--- src/rtl/spec_commit_buffer.sv ---
// In-order commit buffer for speculatively tagged data words.
// Only entries resolved as commit-ok can ever reach out_data.
module spec_commit_buffer #(
    parameter int DEPTH  = 4,
    parameter int DATA_W = 8,
    parameter int TAG_W  = 4
) (
    input  logic                         clk,
    input  logic                         rst,
    input  logic                         in_valid,
    output logic                         in_ready,
    input  logic [DATA_W-1:0]            in_data,
    input  logic [TAG_W-1:0]             in_tag,
    input  logic                         res_valid,
    input  logic [TAG_W-1:0]             res_tag,
    input  logic                         res_misspec,
    output logic                         out_valid,
    input  logic                         out_ready,
    output logic [DATA_W-1:0]            out_data,
    output logic [$clog2(DEPTH+1)-1:0]   count,
    output logic                         squash_pulse
);

    localparam int PW = $clog2(DEPTH);
    localparam int CW = $clog2(DEPTH+1);
    localparam logic [CW-1:0] DEPTH_C = CW'(DEPTH);

    typedef enum logic [1:0] {
        E_EMPTY = 2'd0,
        E_PEND  = 2'd1,
        E_OK    = 2'd2,
        E_SQ    = 2'd3
    } ent_st_t;

    ent_st_t           r_st     [DEPTH];
    ent_st_t           w_st_nxt [DEPTH];
    logic [DATA_W-1:0] r_data   [DEPTH];
    logic [TAG_W-1:0]  r_tag    [DEPTH];
    logic [PW-1:0]     r_head;
    logic [PW-1:0]     r_tail;
    logic [CW-1:0]     r_count;
    logic              r_squash;

    ent_st_t           w_head_st;
    logic              w_enq;
    logic              w_deq;
    logic              w_bypass;
    logic              w_any_sq;

    // Head decode: outputs depend only on registered head state, never on res_*
    always_comb begin
        w_head_st = r_st[r_head];
        out_valid = (w_head_st == E_OK);
        out_data  = out_valid ? r_data[r_head] : '0;
        w_deq     = ((w_head_st == E_OK) && out_ready)
                  || (w_head_st == E_SQ);
        in_ready  = (r_count < DEPTH_C);
        w_enq     = in_valid && in_ready;
    end

    // Per-entry next state: resolve pending entries, retire head, fill tail
    always_comb begin
        w_any_sq = 1'b0;
        w_bypass = res_valid && (in_tag == res_tag);
        for (int i = 0; i < DEPTH; i++) begin
            w_st_nxt[i] = r_st[i];
            if ((r_st[i] == E_PEND) && res_valid
                && (r_tag[i] == res_tag)) begin
                w_st_nxt[i] = res_misspec ? E_SQ : E_OK;
                if (res_misspec)
                    w_any_sq = 1'b1;
            end
            if (w_deq && (PW'(i) == r_head))
                w_st_nxt[i] = E_EMPTY;
            if (w_enq && (PW'(i) == r_tail)) begin
                if (w_bypass) begin
                    w_st_nxt[i] = res_misspec ? E_SQ : E_OK;
                    if (res_misspec)
                        w_any_sq = 1'b1;
                end else begin
                    w_st_nxt[i] = E_PEND;
                end
            end
        end
    end

    // Entry state, payload, pointers and occupancy registers
    always_ff @(posedge clk or posedge rst) begin
        if (rst) begin
            for (int i = 0; i < DEPTH; i++) begin
                r_st[i]   <= E_EMPTY;
                r_data[i] <= '0;
                r_tag[i]  <= '0;
            end
            r_head   <= '0;
            r_tail   <= '0;
            r_count  <= '0;
            r_squash <= 1'b0;
        end else begin
            for (int i = 0; i < DEPTH; i++)
                r_st[i] <= w_st_nxt[i];
            if (w_enq) begin
                r_data[r_tail] <= in_data;
                r_tag[r_tail]  <= in_tag;
                r_tail         <= r_tail + 1'b1;
            end
            if (w_deq)
                r_head <= r_head + 1'b1;
            r_count  <= r_count + CW'(w_enq) - CW'(w_deq);
            r_squash <= w_any_sq;
        end
    end

    assign count        = r_count;
    assign squash_pulse = r_squash;

endmodule

--- config.mk ---
export PLATFORM = ihp-sg13g2
export DESIGN_NAME = spec_commit_buffer
export DESIGN_NICKNAME = d
export VERILOG_FILES = /design/src/rtl/spec_commit_buffer.sv
export SDC_FILE = /design/constraint.sdc
export NUM_CORES = 1
export LEC_CHECK = 0
export BUFFER_PORTS_ARGS = -buffer_cell sg13g2_buf_2
export CELL_PAD_IN_SITES_DETAIL_PLACEMENT = 0
export CELL_PAD_IN_SITES_GLOBAL_PLACEMENT = 1
export CORE_ASPECT_RATIO = 1.2
export CORE_UTILIZATION = 45
export CTS_BUF_LIST = sg13g2_buf_4
export DETAILED_ROUTE_END_ITERATION = 7
export PLACE_DENSITY_LB_ADDON = 0.1
export SETUP_SLACK_MARGIN = 0.3
export SLEW_MARGIN = 10
export SYNTH_ARGS = -nofsm -noshare
export SYNTH_HDL_FRONTEND = slang
export SYNTH_SLANG_ARGS = --single-unit
--- constraint.sdc ---
create_clock -name clk -period 1.9 [get_ports clk]
set_input_delay 0.475 -clock clk [delete_from_list [all_inputs] [get_ports clk]]
set_output_delay 0.475 -clock clk [all_outputs]
set_load 0.01 [all_outputs]
==> results of run 1 <==
[state kept, by name (all words and copies together), names as in the netlist]
register	cells
count	3
r_data	32
r_head	2
r_st	8
r_tag	16
r_tail	2
squash_pulse	1
[critical path, stage by stage, from the launching register on]
cell and delay, ns:
dfrbpq_1 0.18, buf_1 0.17, buf_2 0.18, mux4_1 0.24, and2_1 0.07, buf_2 0.08
[power by group through the flow]
stage | clock [mW] | combinational (mW) | sequential, mW
detailed placement | 0 | 0.918 | 2.66
CTS | 0.650 | 0.962 | 2.63
global route | 0.707 | 1.04 | 2.67
finish | 0.629 | 0.950 | 2.63
global placement | 0 | 0.913 | 2.65
floorplan | 0 | 0.754 | 2.59
[worst paths after layout]
| kind | start | end | slack (ns) | cells after the start |
|---|---|---|---|---|
| setup / recovery | r_head[1]$_DFFE_PP0P_ | out_data[0] | 0.22 | 5 |
| hold / removal | r_data[5]$_DFFE_PP0P_ | r_data[5]$_DFFE_PP0P_ | 0.32 | 1 |
| setup reg to reg | count[2]$_DFF_PP0_ | r_st[6]$_DFFE_PP0P_ | 0.60 | 6 |
| hold reg to reg | r_data[5]$_DFFE_PP0P_ | r_data[5]$_DFFE_PP0P_ | 0.32 | 1 |
| max in group asynchronous | rst | r_data[19]$_DFFE_PP0P_ | 0.93 | 4 |
| min in group asynchronous | rst | r_tag[11]$_DFFE_PP0P_ | 0.46 | 2 |
[final cells by class]
class / instances / area share, %
Multi-Input combinational cell: 172 / 38.1
Sequential cell: 64 / 48.2
Inverter: 9 / 0.781
Timing Repair Buffer: 68 / 9.12
Clock buffer: 17 / 3.79
[cell usage in the layout, fill, tap and decap left out, types with 8 or more instances in the layout]
master,count
buf_2,38
mux4_1,8
and2_1,9
o21ai_1,13
buf_4,19
dfrbpq_1,63
xor2_1,9
buf_1,27
xnor2_1,17
mux2_1,55
inv_1,8
nand3_1,8
[routing by layer]
layer | wire length, um | GRT usage [%]
Metal5 | 0 | 0
Metal2 | 5630 | 17.6
Metal3 | 4250 | 9.55
Metal4 | 73 | 0
[per-stage QoR]
stage,util (%),hold slack (ns)
2_1_floorplan,-,0.299
3_3_place_gp,49.7,0.308
3_5_place_dp,49.7,0.309
4_1_cts,52.0,0.322
5_1_grt,52.1,0.327
6_report,52.1,0.320
[cells by family after synthesis]
| family | count (synthesis) | share of synthesized area [%] |
|---|---|---|
| multiplexers | 64 | 22.8 |
| buffers and inverters | 20 | 3.37 |
| XOR/XNOR | 26 | 6.50 |
| flip-flops | 64 | 54.0 |
| AO/OA/AOI/OAI | 22 | 3.50 |
| AND/OR/NAND/NOR | 60 | 9.87 |
[what timing repair did]
action / 4_1_cts / 5_1_grt
pin swaps: 3 / 5
setup buffers: 3 / 1
hold endpoints to repair: 0 / 0
resized for setup: 6 / 0
endpoints found under the setup margin: 9 / 9
hold buffers: 0 / 0
==> flow_summary_export.csv, run 1 <==
group,metric,value,unit
outcome,outcome,"finished with violations",
outcome,violations,"fanout limit",
logic_synthesis,synth_ff_type,"dfrbpq_1",
route,drt_wl_total,9950,um
layout,finalNonFillerCells,330,
floorplan,core-area,12500,um^2
route,antenna_left,0,
floorplan,start_util,46.5,%
layout,multi_input_area,2480,um^2
timing,final_hold_viol_count,0,
layout,fillCellCount,691,
timing,fin_crit,1.68,ns
power_and_ir_drop,max-vdd-ir-drop,0.00487,V
placement,hpwl,7410,um
critical_path,crit_fanout,8,
floorplan,die_h,159,um
layout,syn2layout_area_growth,12.0,%
critical_path,end_kind,"output pin",
critical_path,cp_data_arrival_time,1.20,ns
logic_synthesis,syn_inst,256,
timing,rsz0062_at_grt,"yes",
placement,dp_slack,0.353,ns
critical_path,worst-setup-path-type,"flop to output pin",
power_and_ir_drop,p_sw,0.861,mW
power_and_ir_drop,powerDensity,647,nW/um^2
logic_synthesis,synth.top_cells.by_area,"dfrbpq_1 (54%), mux2_1 (17%), mux4_1 (5.2%)",
logic_synthesis,synth.avg_cell_area,22.7,um^2
global_routing,grt.total_usage,6.54,%
layout,stdcell_area,6500,um^2
clocking,clk_pin_slew,0.04,ns
power_and_ir_drop,power.leakage,409,nW
clocking,cts.sinks,64,
route,drt_iter0_drc,113,
placement,dpl.cell_count,309,
floorplan,nWellTaps,0,
logic_synthesis,syn_nets,278,
timing,fmax,596,MHz
floorplan,pin_count,36,
global_routing,grt_pass1_vias,2315,
global_routing,antenna_found_initial,0,
placement,place_congestion,0.468,
route,drcViolationCount,0,
timing,tns,0,ns
timing,period_share,88.3,%
placement,io_buffers,35,
clocking,cts_buffers,17,
floorplan,chipWidth,139,um
timing,layout_setup_ws,0.223,ns
layout,register_area,3140,um^2
clocking,insertion_delay,0.28,ns
floorplan,row_count,32,
clocking,clockBufferDepth,2,
logic_synthesis,synth-seq-cells,64,
critical_path,crit_path_start_kind,"flop",
route,vias_per_cell,6.42,
logic_synthesis,yosysMostFrequentCell,"dfrbpq_1",
power_and_ir_drop,p_seq_share,62.5,%
timing,setup_viol,0,
timing,slew_headroom,82.8,%
global_routing,grt_max_degree,17,
power_and_ir_drop,power.internal,3.35,mW
logic_synthesis,synth_top_area_cell,"dfrbpq_1",
logic_synthesis,ys_warn_count,1,
route,vias,2120,
power_and_ir_drop,total_power,4.21,mW
timing,slew_violations,0,
logic_synthesis,synth.top_cells.by_count,"dfrbpq_1 (64), mux2_1 (55), xnor2_1 (17)",
global_routing,overflow,0,
placement,placed_area,6200,um^2
timing,finClkSkew,0.00512,ns
layout,diodes,0,
floorplan,die_area,22100,um^2
logic_synthesis,synth.yosys.seq_area_share,54.0,%
power_and_ir_drop,swShare,20.5,%
logic_synthesis,ys_types,29,
logic_synthesis,netlist_area,5810,um^2
power_and_ir_drop,clock_power_share,15.0,%
timing,worst_pin_slew,0.430,ns
layout,nets,354,
layout,layout-drive-gt1-share,19.4,%
power_and_ir_drop,p_comb_share,22.6,%
run,cap_viol_max_count,0,
hold_path,hold_path_class,"flop to flop",
timing,drv_fanout,1,
route,wl_per_cell,30.2,um
route,drt_pass1_iterations,4,
critical_path,worstPathRequired,1.42,ns
global_routing,grt_pass1_wl,15700,um
clocking,cts_max_level,4,
clocking,cts_root_buffer,"buf_4",
logic_synthesis,synth_top_cell_area_share,54.0,%
clocking,cts_tree,"done",
No activity file was read; power rests on OpenSTA's default activity.
==> inputs of run 2 (changes only) <==
==> constraint.sdc (replaced) <==
create_clock -name clk -period 1.7 [get_ports clk]
set_input_delay 0.425 -clock clk [delete_from_list [all_inputs] [get_ports clk]]
set_output_delay 0.425 -clock clk [all_outputs]
set_load 0.01 [all_outputs]
==> flow_summary_export.csv, run 2 (synthesized netlist as in run 1, its figures left out) <==
group,metric,value,unit
power_and_ir_drop,total_power,4.69,mW
layout,nets,352,
power_and_ir_drop,clock_power_share,14.9,%
critical_path,crit_slowest_cell,"mux4_1",
clocking,cts_hold_buf,0,
global_routing,grt.total_usage,6.59,%
power_and_ir_drop,power.leakage,409,nW
placement,hpwl,7540,um
clocking,cts_max_level,4,
layout,largest_register,"r_data",
critical_path,worst_r2r_path_depth,4,
floorplan,start_util,46.5,%
timing,setup_viol,0,
power_and_ir_drop,swShare,20.4,%
floorplan,die_area,22100,um^2
timing,fmax,612,MHz
timing,period_share,96.2,%
clocking,insertion_delay,0.28,ns
clocking,clk_pin_slew,0.04,ns
timing,tns,0,ns
route,drt_iter0_drc,94,
layout,diodes,0,
global_routing,grt_pass1_wl,15900,um
critical_path,endpoint,"out_data[6]",
clocking,cts_root_buffer,"buf_4",
route,vias_per_cell,6.53,
route,drt_pass1_iterations,4,
power_and_ir_drop,p_comb_share,22.2,%
timing,slew_violations,0,
timing,finClkSkew,0.00370,ns
layout,final_core_util,51.9,%
critical_path,worst-path-stages,4,
global_routing,grt_pass1_vias,2319,
floorplan,pin_count,36,
layout,layout_common_cells,"dfrbpq_1 (63), mux2_1 (55), buf_2 (39)",
critical_path,max_stage_delay,0.29,ns
clocking,clockBufferDepth,2,
power_and_ir_drop,powerDensity,723,nW/um^2
route,vias,2143,
critical_path,timing.rr.end,"r_data[31]$_DFFE_PP0P_",
critical_path,ff2ff_setup_slack,0.50,ns
clocking,cts.sinks,64,
critical_path,crit_buf_inv,2,
layout,top_regs,"r_data x32, r_tag x16, r_st x8",
critical_path,cp_data_arrival_time,1.21,ns
power_and_ir_drop,p_sw,0.956,mW
floorplan,die_h,159,um
route,drcViolationCount,0,
clocking,cts_tree,"done",
layout,largest_reg_flops,32,
placement,dp_slack,0.201,ns
placement,place_congestion,0.468,
route,drt_wl_total,10000,um
floorplan,row_count,32,
outcome,violations,"fanout limit",
power_and_ir_drop,p_seq_share,62.9,%
timing,final_hold_viol_count,0,
global_routing,overflow,0,
timing,layout_setup_ws,0.0648,ns
layout,layout-drive-gt1-share,19.5,%
critical_path,crit_start,"r_head[0]$_DFFE_PP0P_",
timing,worst_pin_slew,0.331,ns
power_and_ir_drop,power.internal,3.73,mW
placement,io_buffers,35,
timing,rsz0062_at_grt,"yes",
critical_path,worstPathRequired,1.27,ns
route,antenna_left,0,
run,cap_viol_max_count,0,
timing,drv_fanout,1,
clocking,cts_buffers,17,
critical_path,crit_family,"buffers and inverters",
critical_path,cp_cell_sequence,"buf_1 -> mux4_1 -> and2_1 -> buf_2",
critical_path,crit_path_start_kind,"flop",
critical_path,crit_fanout,8,
global_routing,grt_max_degree,17,
hold_path,hold_path_class,"flop to flop",
global_routing,antenna_found_initial,0,
floorplan,chipWidth,139,um
timing,slew_headroom,86.8,%
outcome,outcome,"finished with violations",
floorplan,nWellTaps,0,
timing,fin_crit,1.64,ns
floorplan,core-area,12500,um^2
power_and_ir_drop,max-vdd-ir-drop,0.0109,V
critical_path,end_kind,"output pin",
critical_path,r2r-start,"count[2]$_DFF_PP0_",
layout,syn2layout_area_growth,11.7,%
route,wl_per_cell,30.5,um
critical_path,worst-setup-path-type,"flop to output pin",
layout,layout_commonest_cell,"dfrbpq_1",
## run 2: cell count changes in the layout (fill, tap and decap cells not counted), sizes merged
cell / change
buf: -2
## run 2: per-layer routing
layer	vias up	track usage [%]	wire length, um
Metal5	-	0	0
Metal4	0	0	177
Metal3	33	10.0	4230
Metal2	991	17.3	5610
Metal1	1119	-	-
## run 2: final cells by class
class | instances | area [um^2]
multi-input combinational | 172 | 2480
timing repair buffer | 66 | 573
inverter | 9 | 50.8
sequential | 64 | 3140
fill | 685 | 6000
clock buffer | 17 | 247
## run 2: power groups by stage
stage	clock, mW	combinational (mW)	sequential [mW]
after global placement	0	0.998	2.97
after detailed placement	0	1.01	2.98
after CTS	0.718	1.05	2.95
after floorplan	0	0.842	2.89
after global routing	0.784	1.14	2.99
final	0.697	1.04	2.95
## run 2: how the worst min path moves through the flow
stage | cells past startpoint | start | to
2_1_floorplan | 1 | r_data[24]$_DFFE_PP0P_ | r_data[24]$_DFFE_PP0P_
3_3_place_gp | 1 | r_data[28]$_DFFE_PP0P_ | r_data[28]$_DFFE_PP0P_
3_5_place_dp | 1 | r_data[16]$_DFFE_PP0P_ | r_data[16]$_DFFE_PP0P_
4_1_cts | 1 | r_data[9]$_DFFE_PP0P_ | r_data[9]$_DFFE_PP0P_
5_1_grt | 2 | in_data[6] | r_data[6]$_DFFE_PP0P_
6_report | 1 | r_data[17]$_DFFE_PP0P_ | r_data[17]$_DFFE_PP0P_
## run 2: repair_timing
action,CTS,global route
endpoints found under the setup margin,9,9
resized for setup,4,0
cloned,0,0
pin swaps,2,1
setup buffers,3,0
## run 2: metrics by stage
step                hold WS [ns]  cells  cell area, um^2
finish                     0.317    328             6480
global route               0.327    328             6480
CTS                        0.321    328             6480
detailed placement         0.311    308             6190
global placement           0.308    308             6190
floorplan                  0.299    256             5810
==> inputs of run 3 (changes only) <==
--- a/config.mk
+++ b/config.mk
@@ -13,6 +13,7 @@
 export CTS_BUF_LIST = sg13g2_buf_4
 export DETAILED_ROUTE_END_ITERATION = 7
 export PLACE_DENSITY_LB_ADDON = 0.1
+export REMOVE_ABC_BUFFERS = 1
 export SETUP_SLACK_MARGIN = 0.3
 export SLEW_MARGIN = 10
 export SYNTH_ARGS = -nofsm -noshare
==> flow_summary_export.csv, run 3 (synthesized netlist as in run 1, its figures left out) <==
group,metric,value,unit
clocking,insertion_delay,0.28,ns
route,drt_pass1_iterations,4,
timing,period_share,95.9,%
layout,largest_register,"r_data",
timing,slew_violations,0,
clocking,cts.sinks,64,
critical_path,crit_path_start_kind,"flop",
route,wl_per_cell,29.7,um
critical_path,cp_data_arrival_time,1.21,ns
layout,layout_commonest_cell,"dfrbpq_1",
power_and_ir_drop,power.internal,3.75,mW
floorplan,chipWidth,139,um
global_routing,grt.total_usage,6.25,%
placement,hpwl,7280,um
floorplan,core-area,12500,um^2
clocking,cts_buffers,17,
global_routing,grt_pass1_wl,14900,um
placement,place_congestion,0.475,
layout,layout_common_cells,"dfrbpq_1 (63), mux2_1 (55), buf_2 (40)",
timing,slew_headroom,85.7,%
layout,nets,348,
timing,fmax,613,MHz
timing,holdWs,0.318,ns
power_and_ir_drop,p_sw,0.944,mW
floorplan,pin_count,36,
critical_path,max_stage_delay,0.22,ns
power_and_ir_drop,max-vdd-ir-drop,0.00435,V
layout,top_regs,"r_data x32, r_tag x16, r_st x8",
power_and_ir_drop,swShare,20.1,%
clocking,cts_hold_buf,0,
timing,worst_pin_slew,0.358,ns
route,drcViolationCount,0,
global_routing,overflow,0,
timing,tns,0,ns
floorplan,die_area,22100,um^2
timing,finClkSkew,0.00450,ns
timing,setup_viol,0,
layout,syn2layout_area_growth,11.9,%
run,cap_viol_max_count,0,
route,drt_wl_total,9610,um
layout,final_core_util,52.0,%
critical_path,end_kind,"output pin",
critical_path,cp_cell_sequence,"mux2_1 -> nand2b_1 -> o21ai_1 -> buf_8 -> and2_1 -> buf_2",
critical_path,crit_slowest_cell,"dfrbpq_2",
hold_path,hold_path_class,"flop to flop",
timing,rsz0062_at_grt,"yes",
floorplan,start_util,46.5,%
route,vias,2048,
layout,diodes,0,
power_and_ir_drop,p_seq_share,62.8,%
clocking,cts_tree,"done",
layout,layout-drive-gt1-share,20.4,%
power_and_ir_drop,powerDensity,722,nW/um^2
critical_path,worst-setup-path-type,"flop to output pin",
global_routing,antenna_found_initial,0,
floorplan,die_h,159,um
route,antenna_left,0,
clocking,clk_pin_slew,0.04,ns
timing,final_hold_viol_count,0,
global_routing,grt_max_degree,17,
route,vias_per_cell,6.32,
timing,fin_crit,1.63,ns
power_and_ir_drop,clock_power_share,14.9,%
outcome,outcome,"finished with violations",
floorplan,row_count,32,
placement,io_buffers,35,
clocking,cts_root_buffer,"buf_4",
outcome,violations,"fanout limit",
route,drt_iter0_drc,114,
timing,drv_fanout,1,
placement,dpl.cell_count,304,
critical_path,worstPathRequired,1.27,ns
floorplan,nWellTaps,0,
critical_path,crit_fanout,8,
clocking,cts_max_level,4,
power_and_ir_drop,power.leakage,411,nW
layout,largest_reg_flops,32,
global_routing,grt_pass1_vias,2202,
clocking,clockBufferDepth,2,
power_and_ir_drop,total_power,4.69,mW
layout,fillCellCount,679,
layout,finalNonFillerCells,324,
power_and_ir_drop,p_comb_share,22.3,%
run 3: what timing repair did:
action,in CTS,in global routing
setup buffers,3,0
resized for setup,3,1
pin swaps,2,1
setup endpoints to repair,9,9
run 3: worst max-delay path: cells and delay by family, from the launching register on:
| kind | cells | cell delay [ns] |
|---|---|---|
| AO/OA/AOI/OAI | 1 | 0.15 |
| buffers and inverters | 2 | 0.21 |
| flip-flops | 1 | 0.22 |
| multiplexers | 1 | 0.18 |
| AND/OR/NAND/NOR | 2 | 0.16 |
run 3: per-layer routing:
layer   track usage, %  vias up  routed length (um)
Metal1               -     1109                   -
Metal2            16.2      923                5410
Metal3            9.58       16                4140
Metal4               0        0                  56
Metal5               0        -                   0
run 3: path summary, 6_finish.rpt:
kind                                           to  depth (start not counted)                    from  slack, ns
min in group asynchronous    r_tag[9]$_DFFE_PP0P_                          2                     rst       0.52
max in group asynchronous   r_data[9]$_DFFE_PP0P_                          4                     rst       0.82
min reg2reg                r_data[26]$_DFFE_PP0P_                          1  r_data[26]$_DFFE_PP0P_       0.32
max reg2reg                 r_data[2]$_DFFE_PP0P_                          4      count[2]$_DFF_PP0_       0.49
min                        r_data[26]$_DFFE_PP0P_                          1  r_data[26]$_DFFE_PP0P_       0.32
max                                   out_data[3]                          6   r_head[0]$_DFFE_PP0P_       0.07
run 3: cell type report:
type | instances | area (um^2) | share of cell area [%]
flip-flops and latches | 64 | 3140 | 48.3
multi-input cells | 172 | 2480 | 38.1
repair buffers | 62 | 588 | 9.05
clock buffers | 17 | 247 | 3.80
inverters | 9 | 49.0 | 0.754
run 3: power groups by stage:
stage                     logic [mW]  clock network, mW  registers (mW)
after floorplan                0.732                  0            2.97
after global placement          1.02                  0            2.97
after detailed placement        1.02                  0            2.98
after CTS                       1.05              0.717            2.95
after global routing            1.14              0.777            2.99
final                           1.05              0.701            2.94
run 3: through the flow:
| step | instance area [um^2] | worst slack [ns] |
|---|---|---|
| after floorplan | 5660 | -0.0538 |
| after global placement | 6210 | 0.181 |
| after detailed placement | 6210 | 0.173 |
| after CTS | 6500 | 0.0396 |
| after global routing | 6500 | -0.0389 |
| final | 6500 | 0.0692 |
